## src/rtl/usr_shift_sequencer.sv

```systemverilog
// ---------------------------------------------------------------------------
// usr_shift_sequencer
//
// Purpose:
//   Command sequencer placed directly upstream of universal_shift_reg. It
//   accepts a single {data, direction, count, fill} command through a
//   valid/ready handshake. It then runs the whole job without further
//   control: one parallel load, followed by 'count' shift cycles. Finally it
//   samples the register's parallel output and returns it on result_o,
//   together with a one-cycle done_o pulse.
//
// Parameters:
//   WIDTH  data width, equal to the universal_shift_reg width
//   CNT_W  width of the shift count (0 .. 2**CNT_W-1 shifts)
//
// Ports:
//   clk          clock, all state changes on the rising edge
//   rst_n        asynchronous active-low reset
//   cmd_valid_i  command present
//   cmd_ready_o  sequencer can accept a command (only while IDLE)
//   cmd_data_i   parallel load value
//   cmd_dir_i    0 = shift right (srin), 1 = shift left (slin)
//   cmd_count_i  number of shift cycles after the load
//   cmd_fill_i   serial bit shifted in on every shift cycle
//   abort_i      synchronous abort of a running command
//   pout_i       parallel output of universal_shift_reg
//   sel_o        register mode: 00 hold, 01 right, 10 left, 11 load
//   pin_o        parallel load data (last accepted cmd_data_i)
//   srin_o       serial input for right shifts
//   slin_o       serial input for left shifts
//   busy_o       high while a command is in progress
//   done_o       one-cycle pulse, result_o valid
//   result_o     register contents captured at the end of a command
// ---------------------------------------------------------------------------
module usr_shift_sequencer #(
    parameter int WIDTH = 4,
    parameter int CNT_W = 3
) (
    input  logic             clk,
    input  logic             rst_n,
    input  logic             cmd_valid_i,
    output logic             cmd_ready_o,
    input  logic [WIDTH-1:0] cmd_data_i,
    input  logic             cmd_dir_i,
    input  logic [CNT_W-1:0] cmd_count_i,
    input  logic             cmd_fill_i,
    input  logic             abort_i,
    input  logic [WIDTH-1:0] pout_i,
    output logic [1:0]       sel_o,
    output logic [WIDTH-1:0] pin_o,
    output logic             srin_o,
    output logic             slin_o,
    output logic             busy_o,
    output logic             done_o,
    output logic [WIDTH-1:0] result_o
);

    typedef enum logic [1:0] {
        IDLE  = 2'd0,
        LOAD  = 2'd1,
        SHIFT = 2'd2,
        DONE  = 2'd3
    } state_t;

    state_t           state;
    state_t           next_state;
    logic [CNT_W-1:0] counter;
    logic             dir_q;
    logic             fill_q;
    logic             accept;

    assign accept = cmd_valid_i & cmd_ready_o;

    // State register. The sequencer always restarts from IDLE, and any
    // partially completed job is simply dropped.
    always_ff @(posedge clk or negedge rst_n) begin
        if (!rst_n) begin
            state <= IDLE;
        end else begin
            state <= next_state;
        end
    end

    // Next-state logic. Abort is honoured in every busy state but has no
    // meaning in IDLE. As a result, a command that arrives together with an
    // abort is still accepted. The shift counter starts at the requested
    // count, so the transition out of SHIFT happens on the edge where it
    // reads 1. That edge is the count-th shift edge.
    always_comb begin
        next_state = state;
        case (state)
            IDLE: begin
                if (accept) begin
                    next_state = LOAD;
                end
            end
            LOAD: begin
                if (abort_i) begin
                    next_state = IDLE;
                end else if (counter == '0) begin
                    next_state = DONE;
                end else begin
                    next_state = SHIFT;
                end
            end
            SHIFT: begin
                if (abort_i) begin
                    next_state = IDLE;
                end else if (counter == CNT_W'(1)) begin
                    next_state = DONE;
                end
            end
            DONE: begin
                next_state = IDLE;
            end
            default: begin
                next_state = IDLE;
            end
        endcase
    end

    // Moore output decode. Register control and the handshake depend only on
    // the state and the latched command fields. The fill bit is routed to the
    // serial input on the side matching the shift direction, and the other
    // serial input is held at 0.
    always_comb begin
        sel_o       = 2'b00;
        srin_o      = 1'b0;
        slin_o      = 1'b0;
        busy_o      = 1'b0;
        cmd_ready_o = 1'b0;
        case (state)
            IDLE: begin
                cmd_ready_o = 1'b1;
            end
            LOAD: begin
                sel_o  = 2'b11;
                busy_o = 1'b1;
            end
            SHIFT: begin
                busy_o = 1'b1;
                if (dir_q) begin
                    sel_o  = 2'b10;
                    slin_o = fill_q;
                end else begin
                    sel_o  = 2'b01;
                    srin_o = fill_q;
                end
            end
            DONE: begin
                busy_o = 1'b1;
            end
            default: begin
                cmd_ready_o = 1'b1;
            end
        endcase
    end

    // Command capture. Fields are sampled only on the acceptance edge, so
    // upstream logic may change them freely while a job is running. pin_o
    // keeps the last accepted data until the next acceptance.
    always_ff @(posedge clk or negedge rst_n) begin
        if (!rst_n) begin
            pin_o  <= '0;
            dir_q  <= 1'b0;
            fill_q <= 1'b0;
        end else if (accept) begin
            pin_o  <= cmd_data_i;
            dir_q  <= cmd_dir_i;
            fill_q <= cmd_fill_i;
        end
    end

    // Shift counter. It is loaded with the requested count on acceptance and
    // decremented on every SHIFT edge. It also serves as the zero-count test
    // in LOAD.
    always_ff @(posedge clk or negedge rst_n) begin
        if (!rst_n) begin
            counter <= '0;
        end else if (accept) begin
            counter <= cmd_count_i;
        end else if (state == SHIFT) begin
            counter <= counter - CNT_W'(1);
        end
    end

    // Result capture and done pulse. The register has finished its last
    // shift by the time the FSM sits in DONE, so pout_i is sampled on the
    // edge that leaves DONE. An abort in DONE suppresses the capture, and
    // the previous result is kept.
    always_ff @(posedge clk or negedge rst_n) begin
        if (!rst_n) begin
            result_o <= '0;
            done_o   <= 1'b0;
        end else begin
            done_o <= 1'b0;
            if ((state == DONE) && !abort_i) begin
                result_o <= pout_i;
                done_o   <= 1'b1;
            end
        end
    end

endmodule

```

## config.mk

```make
export PLATFORM = asap7
export DESIGN_NAME = usr_shift_sequencer
export DESIGN_NICKNAME = d
export VERILOG_FILES = /design/src/rtl/usr_shift_sequencer.sv
export SDC_FILE = /design/constraint.sdc
export NUM_CORES = 1
export LEC_CHECK = 0
export BUFFER_PORTS_ARGS = -buffer_cell BUFx3_ASAP7_75t_R
export CORE_MARGIN = 1.2
export CORE_UTILIZATION = 50
export CORNER = BC
export DETAILED_ROUTE_END_ITERATION = 10
export PLACE_DENSITY_LB_ADDON = 0.15
export SYNTH_ARGS = -nofsm -noshare
export SYNTH_HDL_FRONTEND = slang
export SYNTH_SLANG_ARGS = --single-unit
```

## constraint.sdc

```tcl
# times in ps, capacitances in fF
create_clock -name clk -period 230 [get_ports clk]
set_input_delay 46 -clock clk [delete_from_list [all_inputs] [get_ports clk]]
set_output_delay 46 -clock clk [all_outputs]
set_load 1 [all_outputs]
```

=== Word level (Yosys, flattened, before mapping) ===
Cells that the tools add are included.

* Word-level logic and storage cells: 39
* Register bits: 16
* Output and inout port bits: 15
* Bits of input ports: 17

* Muxes and demuxes: 17
* Eq/ne operators: 6
* Reduce and logical (&&, ||, !) cells: 7
* Bitwise operators: 1
* $add $sub $neg: 1

{| class="wikitable"
|+ Operators by type and width
! kind !! count
|-
| $mux 2 || 5
|-
| $mux 1 || 8
|-
| $pmux 2 s4 || 1
|-
| $mux 3 || 2
|-
| $eq 2x2->1 const B || 2
|-
| $pmux 2 s2 || 1
|-
| $eq 3x1->1 const B || 1
|-
| $logic_not 3->1 || 1
|-
| $ne 3x3->1 const B || 1
|-
| $reduce_or 3->1 || 1
|-
| $sub 3x1->3 const B || 1
|-
| $eq 2x1->1 const B || 1
|-
| $logic_not 2->1 || 1
|-
| $ne 2x2->1 const B || 1
|-
| $reduce_and 2->1 || 1
|-
| $reduce_bool 2->1 || 1
|-
| $and 1x1->1 || 1
|-
| $logic_and 1x1->1 || 1
|-
| $logic_not 1->1 || 1
|}

=== Logic depth before layout (Yosys ltp) ===
Gate-level depths: netlist of the first run.

* Depth in word-level cells: 5
* Depth in mapped cells: 6
* Mapped depth without buffers: 3

=== Least setup slack after synthesis of the first run ===
Ideal clock, no wire load.

* Kind: reg-to-output
* From: register state[0]
* To: output slin_o
* Data required time: 184.0 ps
* Arrival time: 106.3 ps
* Path slack: 77.7 ps
* Path buffers: 1
* Stages on the path, launching flop included: 5
* Cells stage by stage: DFFASRHQNx1 > BUFx4f > INVx2 > OR4x2 > INVx1

* Longest elaborated chain between the ends: 2

{| class="wikitable"
|+ RTL lines
! item !! RTL line !! source
|-
| start, declared || 65 || <nowiki>state_t state;</nowiki>
|-
| start signal, assigned || 80 || <nowiki>state <= next_state;</nowiki>
|-
| $eq 2x2->1 || 132 || <nowiki>case (state)</nowiki>
|-
| $mux 1 || 132 ||
|-
| end, declared || 52 || <nowiki>output logic slin_o,</nowiki>
|}

No other way between the ends.

=== Worst setup path after layout of the first run ===
Ends and elaborated chain as after synthesis.

==> results of run 1 <==
## cell type report
| type | count | share of cell area [%] |
|---|---|---|
| Timing Repair Buffer | 33 | 17.29 |
| Tie cell | 16 | 4.192 |
| Multi-Input combinational cell | 47 | 28.47 |
| Sequential cell | 16 | 36.33 |
| Clock buffer | 4 | 2.358 |
| Inverter | 20 | 5.415 |
| Tap cell | 34 | 5.939 |
## critical path, cell delays in order (launching register included)
cell,delay (ps)
DFFASRHQNx1,73
INVx2,18
OR4x2,31
INVx1,7
BUFx3,13
## routing by layer
metal / vias up / share of wire, % / GRT usage [%]
M1: 362 / - / -
M5: 0 / 5.1 / 2.373
M7: - / 0 / 0
M3: 55 / 48 / 11.46
M2: 468 / 36 / 11.32
M4: 17 / 11 / 3.110
M6: 0 / 0 / 0
## cells in the mapped netlist
library cell / number / area [sq um]
AND2x2: 6 / 0.5249
AND3x1: 1 / 0.08748
AND4x1: 2 / 0.2041
AND5x1: 2 / 0.2333
AO21x1: 8 / 0.6998
AO21x2: 2 / 0.2041
AO221x2: 1 / 0.1604
AO31x2: 1 / 0.2333
AOI21x1: 1 / 0.1166
BUFx12f: 1 / 0.2624
BUFx4f: 1 / 0.1166
BUFx6f: 2 / 0.2916
DFFASRHQNx1: 16 / 6.065
INVx1: 18 / 0.7873
INVx2: 2 / 0.1166
NAND2x1: 4 / 0.3499
NOR2x1: 7 / 0.6124
OA211x2: 1 / 0.1166
OA21x2: 2 / 0.2041
OA22x2: 1 / 0.1458
OAI21x1: 2 / 0.2333
OR3x1: 2 / 0.1750
OR3x2: 1 / 0.1021
OR4x2: 3 / 0.3499
TIEHIx1: 1 / 0.04374
## registers in the layout, summed over array words and instances, names as in the netlist
name,cells
pin_o,4
dir_q,1
fill_q,1
counter,3
state,2
done_o,1
result_o,4
## cells by family (layout without fill, tap and decap cells)
group	after synthesis	in the layout	share of synthesized area (%)
AND/OR/NAND/NOR	28	28	21.22
buffers and inverters	24	57	12.66
AO/OA/AOI/OAI	19	19	17.00
flip-flops	16	16	48.77
other	1	16	0.3517
## power by group
part / total (mW) / internal [mW] / leakage [nW] / switching, mW
logic: 0.236 / 0.134 / 5.86 / 0.102
clock network: 0.0700 / 0.0371 / 0.283 / 0.0329
registers: 0.198 / 0.160 / 1.82 / 0.0386
total: 0.504 / 0.331 / 7.96 / 0.174
## worst paths after layout
kind	depth (start not counted)	to	startpoint	slack, ps
max	4	slin_o	state[0]	8
min	1	counter[2]	rst_n	11
max reg2reg	3	fill_q	state[0]	56
min reg2reg	2	pin_o[0]	pin_o[0]	53
max in group asynchronous	1	pin_o[0]	rst_n	207
min in group clk	2	state[1]	abort_i	17
## per-stage QoR
step	power [mW]	utilization (%)	hold slack, ps
after detailed placement	0.4380	72.27	49.87
final	0.5044	74.01	10.99
after floorplan	0.3709	-	29.10
after global placement	0.4342	72.27	49.93
after CTS	0.5075	74.01	11.61
after global routing	0.5256	74.01	10.25
==> flow_summary.ini, run 1 <==
[cts]
cts_root_buf = BUFx2
clk_pin_slew_worst_paths_ps = 21
cts_tree = done
cts_resized = 0
hold_buffers = 0
cts_setup_buffers = 0
clk_latency_ps = 32
htreeDepth = 1
numCtsBuffers = 3
cts_buffer_depth = 2
clock-sinks = 16

[die]
core_sq_um = 22.56
num_io_pins = 32
num_rows = 17
die_w_um = 7.387
start_util_pct = 55.14
die-area_sq_um = 54.57
die_h_um = 7.387

[timing]
tightest_slew_ps = 73.05
slew_violations = 0
setup_viol = 0
tns_ps = 0
setup_ws_ps = 8.295
finalClockSkew_ps = 2.717
clock.fmax_mhz = 4510
relSlewSlack_pct = 77.17
fin_crit_sh_pct = 96.39
layout_min_cycle_time_ps = 221.7
hold_violations = 0
rsz0062_at_grt = false

[finish]
multi_input_area_sq_um = 4.753
postLayoutCellArea_sq_um = 16.69
layout_commonest_cell = BUFx3
drive_gt1_share_pct = 41.91
area_growth_syn_to_layout_pct = 34.23
layout_common_cells = BUFx3 (33), INVx1 (18), DFFASRHQNx1 (16), TIEHIx1 (16), AO21x1 (8)
final_cell_count_no_fill = 170
final_net_count = 154
num_antenna_cells = 0
n_fill_cell = 118
area.sequential_sq_um = 6.065

[place]
dp_hpwl_um = 189.9
dp_slack_ps = 48.00
placed_cell_area_sq_um = 16.30
port_buffers = 31
place_congestion = 0.4867
post-place-cells = 166

[setup_path]
cp_max_fo = 11
crit_required_ps = 184
critPathCaptureType = output pin
start_kind = flip-flop
path_class = flip-flop to output pin
arrival_ps = 176

[logic_synthesis]
syn_area_sq_um = 12.44
syn_area_per_cell_sq_um = 0.1413
synth_cells = 88
seq_area_frac_synth_pct = 48.77
yosysUniqueCellTypes = 25
synth.ff_latch_count = 16
yosysWarningCount = 1

[global_routing]
grt_max_degree = 17
track_usage_pct = 5.759
grt_pass1_vias = 929
grt_pass1_wl_um = 392
grt_overflow_total = 0

[drt]
wl_m3_um = 113
first_pass_iters = 3
wl_m4_um = 26
drt_iter0_drc = 10
routedWlPerCell_um = 1.388
drtAntennaViolNets = 0
totalWireLength_um = 236
detail_route.vias_per_cell = 5.306
via_count = 902
drc_errors = 0
wl_m2_um = 84

[run]
drv_cap = 0

[pwr]
p_leak_nw = 7.958
power.density_nw_per_um2 = 30220
peakVddDrop_v = 0.009746

[status]
status = complete, no violations

[min_path]
min_path_type = input port to async pin
(Power assumes the default switching activity.)
==> run 2: changes to the inputs <==
--- a/config.mk
+++ b/config.mk
@@ -6,8 +6,10 @@
 export NUM_CORES = 1
 export LEC_CHECK = 0
 export BUFFER_PORTS_ARGS = -buffer_cell BUFx3_ASAP7_75t_R
+export CELL_PAD_IN_SITES_DETAIL_PLACEMENT = 1
+export CELL_PAD_IN_SITES_GLOBAL_PLACEMENT = 2
 export CORE_MARGIN = 1.2
-export CORE_UTILIZATION = 50
+export CORE_UTILIZATION = 34
 export CORNER = BC
 export DETAILED_ROUTE_END_ITERATION = 10
 export PLACE_DENSITY_LB_ADDON = 0.15
==> run 2 against run 1 <==
Net effect: cell count is 4.7% higher; die area is 31% higher; critical endpoint is now sel_o[1]; utilization is 24 points lower; largest power group unchanged; routed wire length is 6.4% higher; clock skew is 0.59 ps lower; power is 3.4% lower; critical path type unchanged.
==> flow_summary.ini, run 2 (synthesized netlist as in run 1, its figures left out) <==
[setup_path]
critPathCaptureType = output pin
start_kind = flip-flop
rrSetupSlack_ps = 51
crit_required_ps = 184
reg2regPathDepth = 4
arrival_ps = 151
cp_max_fo = 9
path_class = flip-flop to output pin

[cts]
cts_tree = done
clock-sinks = 16
numCtsBuffers = 3
htreeDepth = 1
cts_root_buf = BUFx2
hold_buffers = 0
cts_buffer_depth = 2
cts_setup_buffers = 0
clk_latency_ps = 31
cts_resized = 0
clk_pin_slew_worst_paths_ps = 19

[pwr]
peakVddDrop_v = 0.005983
pwr-share-clk_pct = 10.0
combPwrFrac_pct = 50.2
power.density_nw_per_um2 = 28820
power_mw = 0.4871
p_seq_share_pct = 39.9
p_leak_nw = 7.977
intPower_mw = 0.3157
switchingPower_mw = 0.1714
switching_share_pct = 35.19

[drt]
via_count = 921
drc_errors = 0
first_pass_iters = 3
wl_m4_um = 22
routedWlPerCell_um = 1.410
wl_m2_um = 92
detail_route.vias_per_cell = 5.174
drt_iter0_drc = 29
totalWireLength_um = 251
drtAntennaViolNets = 0
wl_m3_um = 116

[finish]
largestRegisters = pin_o: 4 flops, result_o: 4 flops, counter: 3 flops
num_antenna_cells = 0
drive_gt1_share_pct = 41.91
layout_common_cells = BUFx3 (33), INVx1 (18), DFFASRHQNx1 (16), TIEHIx1 (16), AO21x1 (8)
layout_commonest_cell = BUFx3
area_growth_syn_to_layout_pct = 35.87
final_net_count = 155

[timing]
setup_viol = 0
relSlewSlack_pct = 79.95
tns_ps = 0
fin_crit_sh_pct = 85.63
slew_violations = 0
tightest_slew_ps = 64.16
layout_min_cycle_time_ps = 196.9
hold_violations = 0
clock.fmax_mhz = 5078
finalClockSkew_ps = 2.127
rsz0062_at_grt = false

[die]
num_io_pins = 32
die-area_sq_um = 71.37
num_rows = 21
die_h_um = 8.448
start_util_pct = 36.59
core_sq_um = 33.99
die_w_um = 8.448

[status]
status = complete, no violations

[place]
place_congestion = 0.4974
port_buffers = 31
dp_hpwl_um = 204.8

[global_routing]
grt_overflow_total = 0
grt_max_degree = 17
track_usage_pct = 4.647
grt_pass1_wl_um = 411
grt-busiest-layer = M2
use_m4_pct = 2.922
grtUsagem2_pct = 9.135
grt_pass1_vias = 944
grt.m3_usage_pct = 8.995

[run]
drv_cap = 0

[min_path]
min_path_type = input port to async pin
-- run 2: per-layer routing --
layer,vias to the layer above,share of wire [%]
M5,0,7.6
M7,-,0
M1,363,-
M4,20,8.8
M3,45,46
M2,493,37
M6,0,0
-- run 2: area by class of cell --
| type | count | area [sq um] |
|---|---|---|
| inverter | 20 | 0.9040 |
| tap | 42 | 1.225 |
| tie | 16 | 0.6998 |
| fill | 256 | 17.09 |
| timing repair buffer | 34 | 3.033 |
| clock buffer | 3 | 0.2187 |
| multi-input combinational | 47 | 4.753 |
| sequential | 16 | 6.065 |
-- run 2: worst paths after layout --
| kind | startpoint | endpoint |
|---|---|---|
| setup / recovery | state[0] | sel_o[1] |
| hold / removal | rst_n | counter[0] |
| setup reg to reg | state[0] | counter[1] |
| hold reg to reg | pin_o[2] | pin_o[2] |
| max in group asynchronous | rst_n | counter[2] |
| min in group clk | abort_i | state[1] |
-- run 2: power by group through the flow --
stage	Combinational [mW]	Clock, mW	Sequential (mW)
2_1_floorplan	0.179	0	0.191
3_3_place_gp	0.228	0	0.206
3_5_place_dp	0.230	0	0.207
4_1_cts	0.231	0.0498	0.204
5_1_grt	0.259	0.0541	0.198
6_report	0.244	0.0485	0.194
-- run 2: through the flow --
step	util (%)	setup slack (ps)	instances	hold WS (ps)	area, sq um
2_1_floorplan	-	77.67	103	29.10	13.09
3_3_place_gp	48.39	45.37	173	49.91	16.45
3_5_place_dp	48.39	41.48	173	49.72	16.45
4_1_cts	49.03	4.902	176	12.46	16.66
5_1_grt	49.72	26.99	178	11.25	16.90
6_report	49.72	33.05	178	11.65	16.90
-- run 2: worst max-delay path, cell delays in order (launching register included) --
cell	delay (ps)
DFFASRHQNx1	53
BUFx6f	21
NAND2x1	18
OAI21x1	9
BUFx3	14
==> run 3: changes to the inputs <==
--- a/config.mk
+++ b/config.mk
@@ -12,7 +12,7 @@
 export CORE_UTILIZATION = 34
 export CORNER = BC
 export DETAILED_ROUTE_END_ITERATION = 10
-export PLACE_DENSITY_LB_ADDON = 0.15
+export PLACE_DENSITY_LB_ADDON = 0.1
 export SYNTH_ARGS = -nofsm -noshare
 export SYNTH_HDL_FRONTEND = slang
 export SYNTH_SLANG_ARGS = --single-unit
==> run 3 against run 2 <==
Net effect: clock skew hardly changed; sequential power is 4% higher; clock power is 45% higher; utilization is 0.086 points higher; critical path depth stayed put; critical path type unchanged; critical endpoint is now slin_o; largest power group unchanged; highest routed layer unchanged.
==> flow_summary.ini, run 3 (synthesized netlist as in run 1, its figures left out) <==
[drt]
routedWlPerCell_um = 1.416
totalWireLength_um = 252
via_count = 962
drt_iter0_drc = 21
drtAntennaViolNets = 0
first_pass_iters = 2
drc_errors = 0
detail_route.vias_per_cell = 5.404

[run]
drv_cap = 0

[die]
num_rows = 21
die_w_um = 8.448
num_io_pins = 32
start_util_pct = 36.59
die-area_sq_um = 71.37
core_sq_um = 33.99
die_h_um = 8.448

[global_routing]
grt_max_degree = 17
track_usage_pct = 4.854
grt_overflow_total = 0
grt_pass1_wl_um = 427
grt_pass1_vias = 987

[setup_path]
start_kind = flip-flop
critPathCaptureType = output pin
cp_max_fo = 11
arrival_ps = 175
crit_required_ps = 184
path_class = flip-flop to output pin

[timing]
clock.fmax_mhz = 4533
fin_crit_sh_pct = 95.92
finalClockSkew_ps = 2.082
rsz0062_at_grt = false
hold_violations = 0
slew_violations = 0
hold_slack_ps = 9.984
relSlewSlack_pct = 76.78
setup_viol = 0
tightest_slew_ps = 74.31
layout_min_cycle_time_ps = 220.6
tns_ps = 0

[cts]
hold_buffers = 0
cts_root_buf = BUFx2
htreeDepth = 1
cts_setup_buffers = 0
clock-sinks = 16
cts_resized = 0
clk_latency_ps = 32
clk_pin_slew_worst_paths_ps = 20
numCtsBuffers = 3
cts_tree = done
cts_buffer_depth = 2

[finish]
drive_gt1_share_pct = 41.91
area_growth_syn_to_layout_pct = 36.11
final_net_count = 154
fin_util_pct = 49.81
layout_commonest_cell = BUFx3
area.sequential_sq_um = 6.065
largestRegisters = pin_o: 4 flops, result_o: 4 flops, counter: 3 flops
multi_input_area_sq_um = 4.753
n_fill_cell = 256
final_cell_count_no_fill = 178
postLayoutCellArea_sq_um = 16.93
layout_common_cells = BUFx3 (33), INVx1 (18), DFFASRHQNx1 (16), TIEHIx1 (16), AO21x1 (8)
num_antenna_cells = 0

[pwr]
power.density_nw_per_um2 = 29810
p_leak_nw = 7.958
peakVddDrop_v = 0.005159

[status]
status = complete, no violations

[place]
port_buffers = 31
post-place-cells = 174
place_congestion = 0.4999
dp_hpwl_um = 206.2
placed_cell_area_sq_um = 16.53

[min_path]
min_path_type = input port to async pin
-- run 3: cell types whose count changed in the layout (fill, tap and decap cells not counted) --
| cell | delta |
|---|---|
| BUFx6f | -1 |
| BUFx8 | +1 |
-- run 3: through the flow --
step | total power, mW | setup WS (ps)
5_1_grt | 0.5291 | 0.6517
2_1_floorplan | 0.3709 | 77.67
3_3_place_gp | 0.4367 | 47.80
6_report | 0.5047 | 9.388
4_1_cts | 0.5102 | 7.222
3_5_place_dp | 0.4402 | 46.02
-- run 3: power breakdown --
part | total [mW] | internal (mW) | switching (mW)
combinational | 0.233 | 0.134 | 0.0995
clock | 0.0705 | 0.0371 | 0.0334
sequential | 0.201 | 0.160 | 0.0412
total | 0.505 | 0.331 | 0.174
-- run 3: final timing paths --
check	start	to	slack, ps	cells past startpoint
worst max register to register	state[0]	counter[2]	57	3
min in group clk	abort_i	state[1]	16	2
max in group asynchronous	rst_n	state[0]	207	1
worst min register to register	pin_o[3]	pin_o[3]	53	2
worst max-delay path	state[0]	slin_o	9	4
worst min-delay path	rst_n	state[1]	10	1
-- run 3: cell type report --
class / count / area share, %
multi-input combinational: 47 / 28.08
tie: 16 / 4.134
clock buffer: 4 / 2.326
sequential: 16 / 35.83
tap: 42 / 7.235
timing repair buffer: 33 / 17.05
inverter: 20 / 5.340
-- run 3: per-layer routing --
metal	up-vias	GRT usage (%)	wire, um	share of wire (%)
M7	-	0	0	0
M6	0	0	0	0
M3	62	8.995	111	44
M2	518	9.501	91	36
M5	0	2.862	19	7.5
M1	362	-	-	-
M4	20	2.803	29	12
-- run 3: worst max-delay path, cell delays in order (launching register included) --
cell and delay [ps]:
DFFASRHQNx1 73, INVx2 18, OR4x2 31, INVx1 7, BUFx3 12
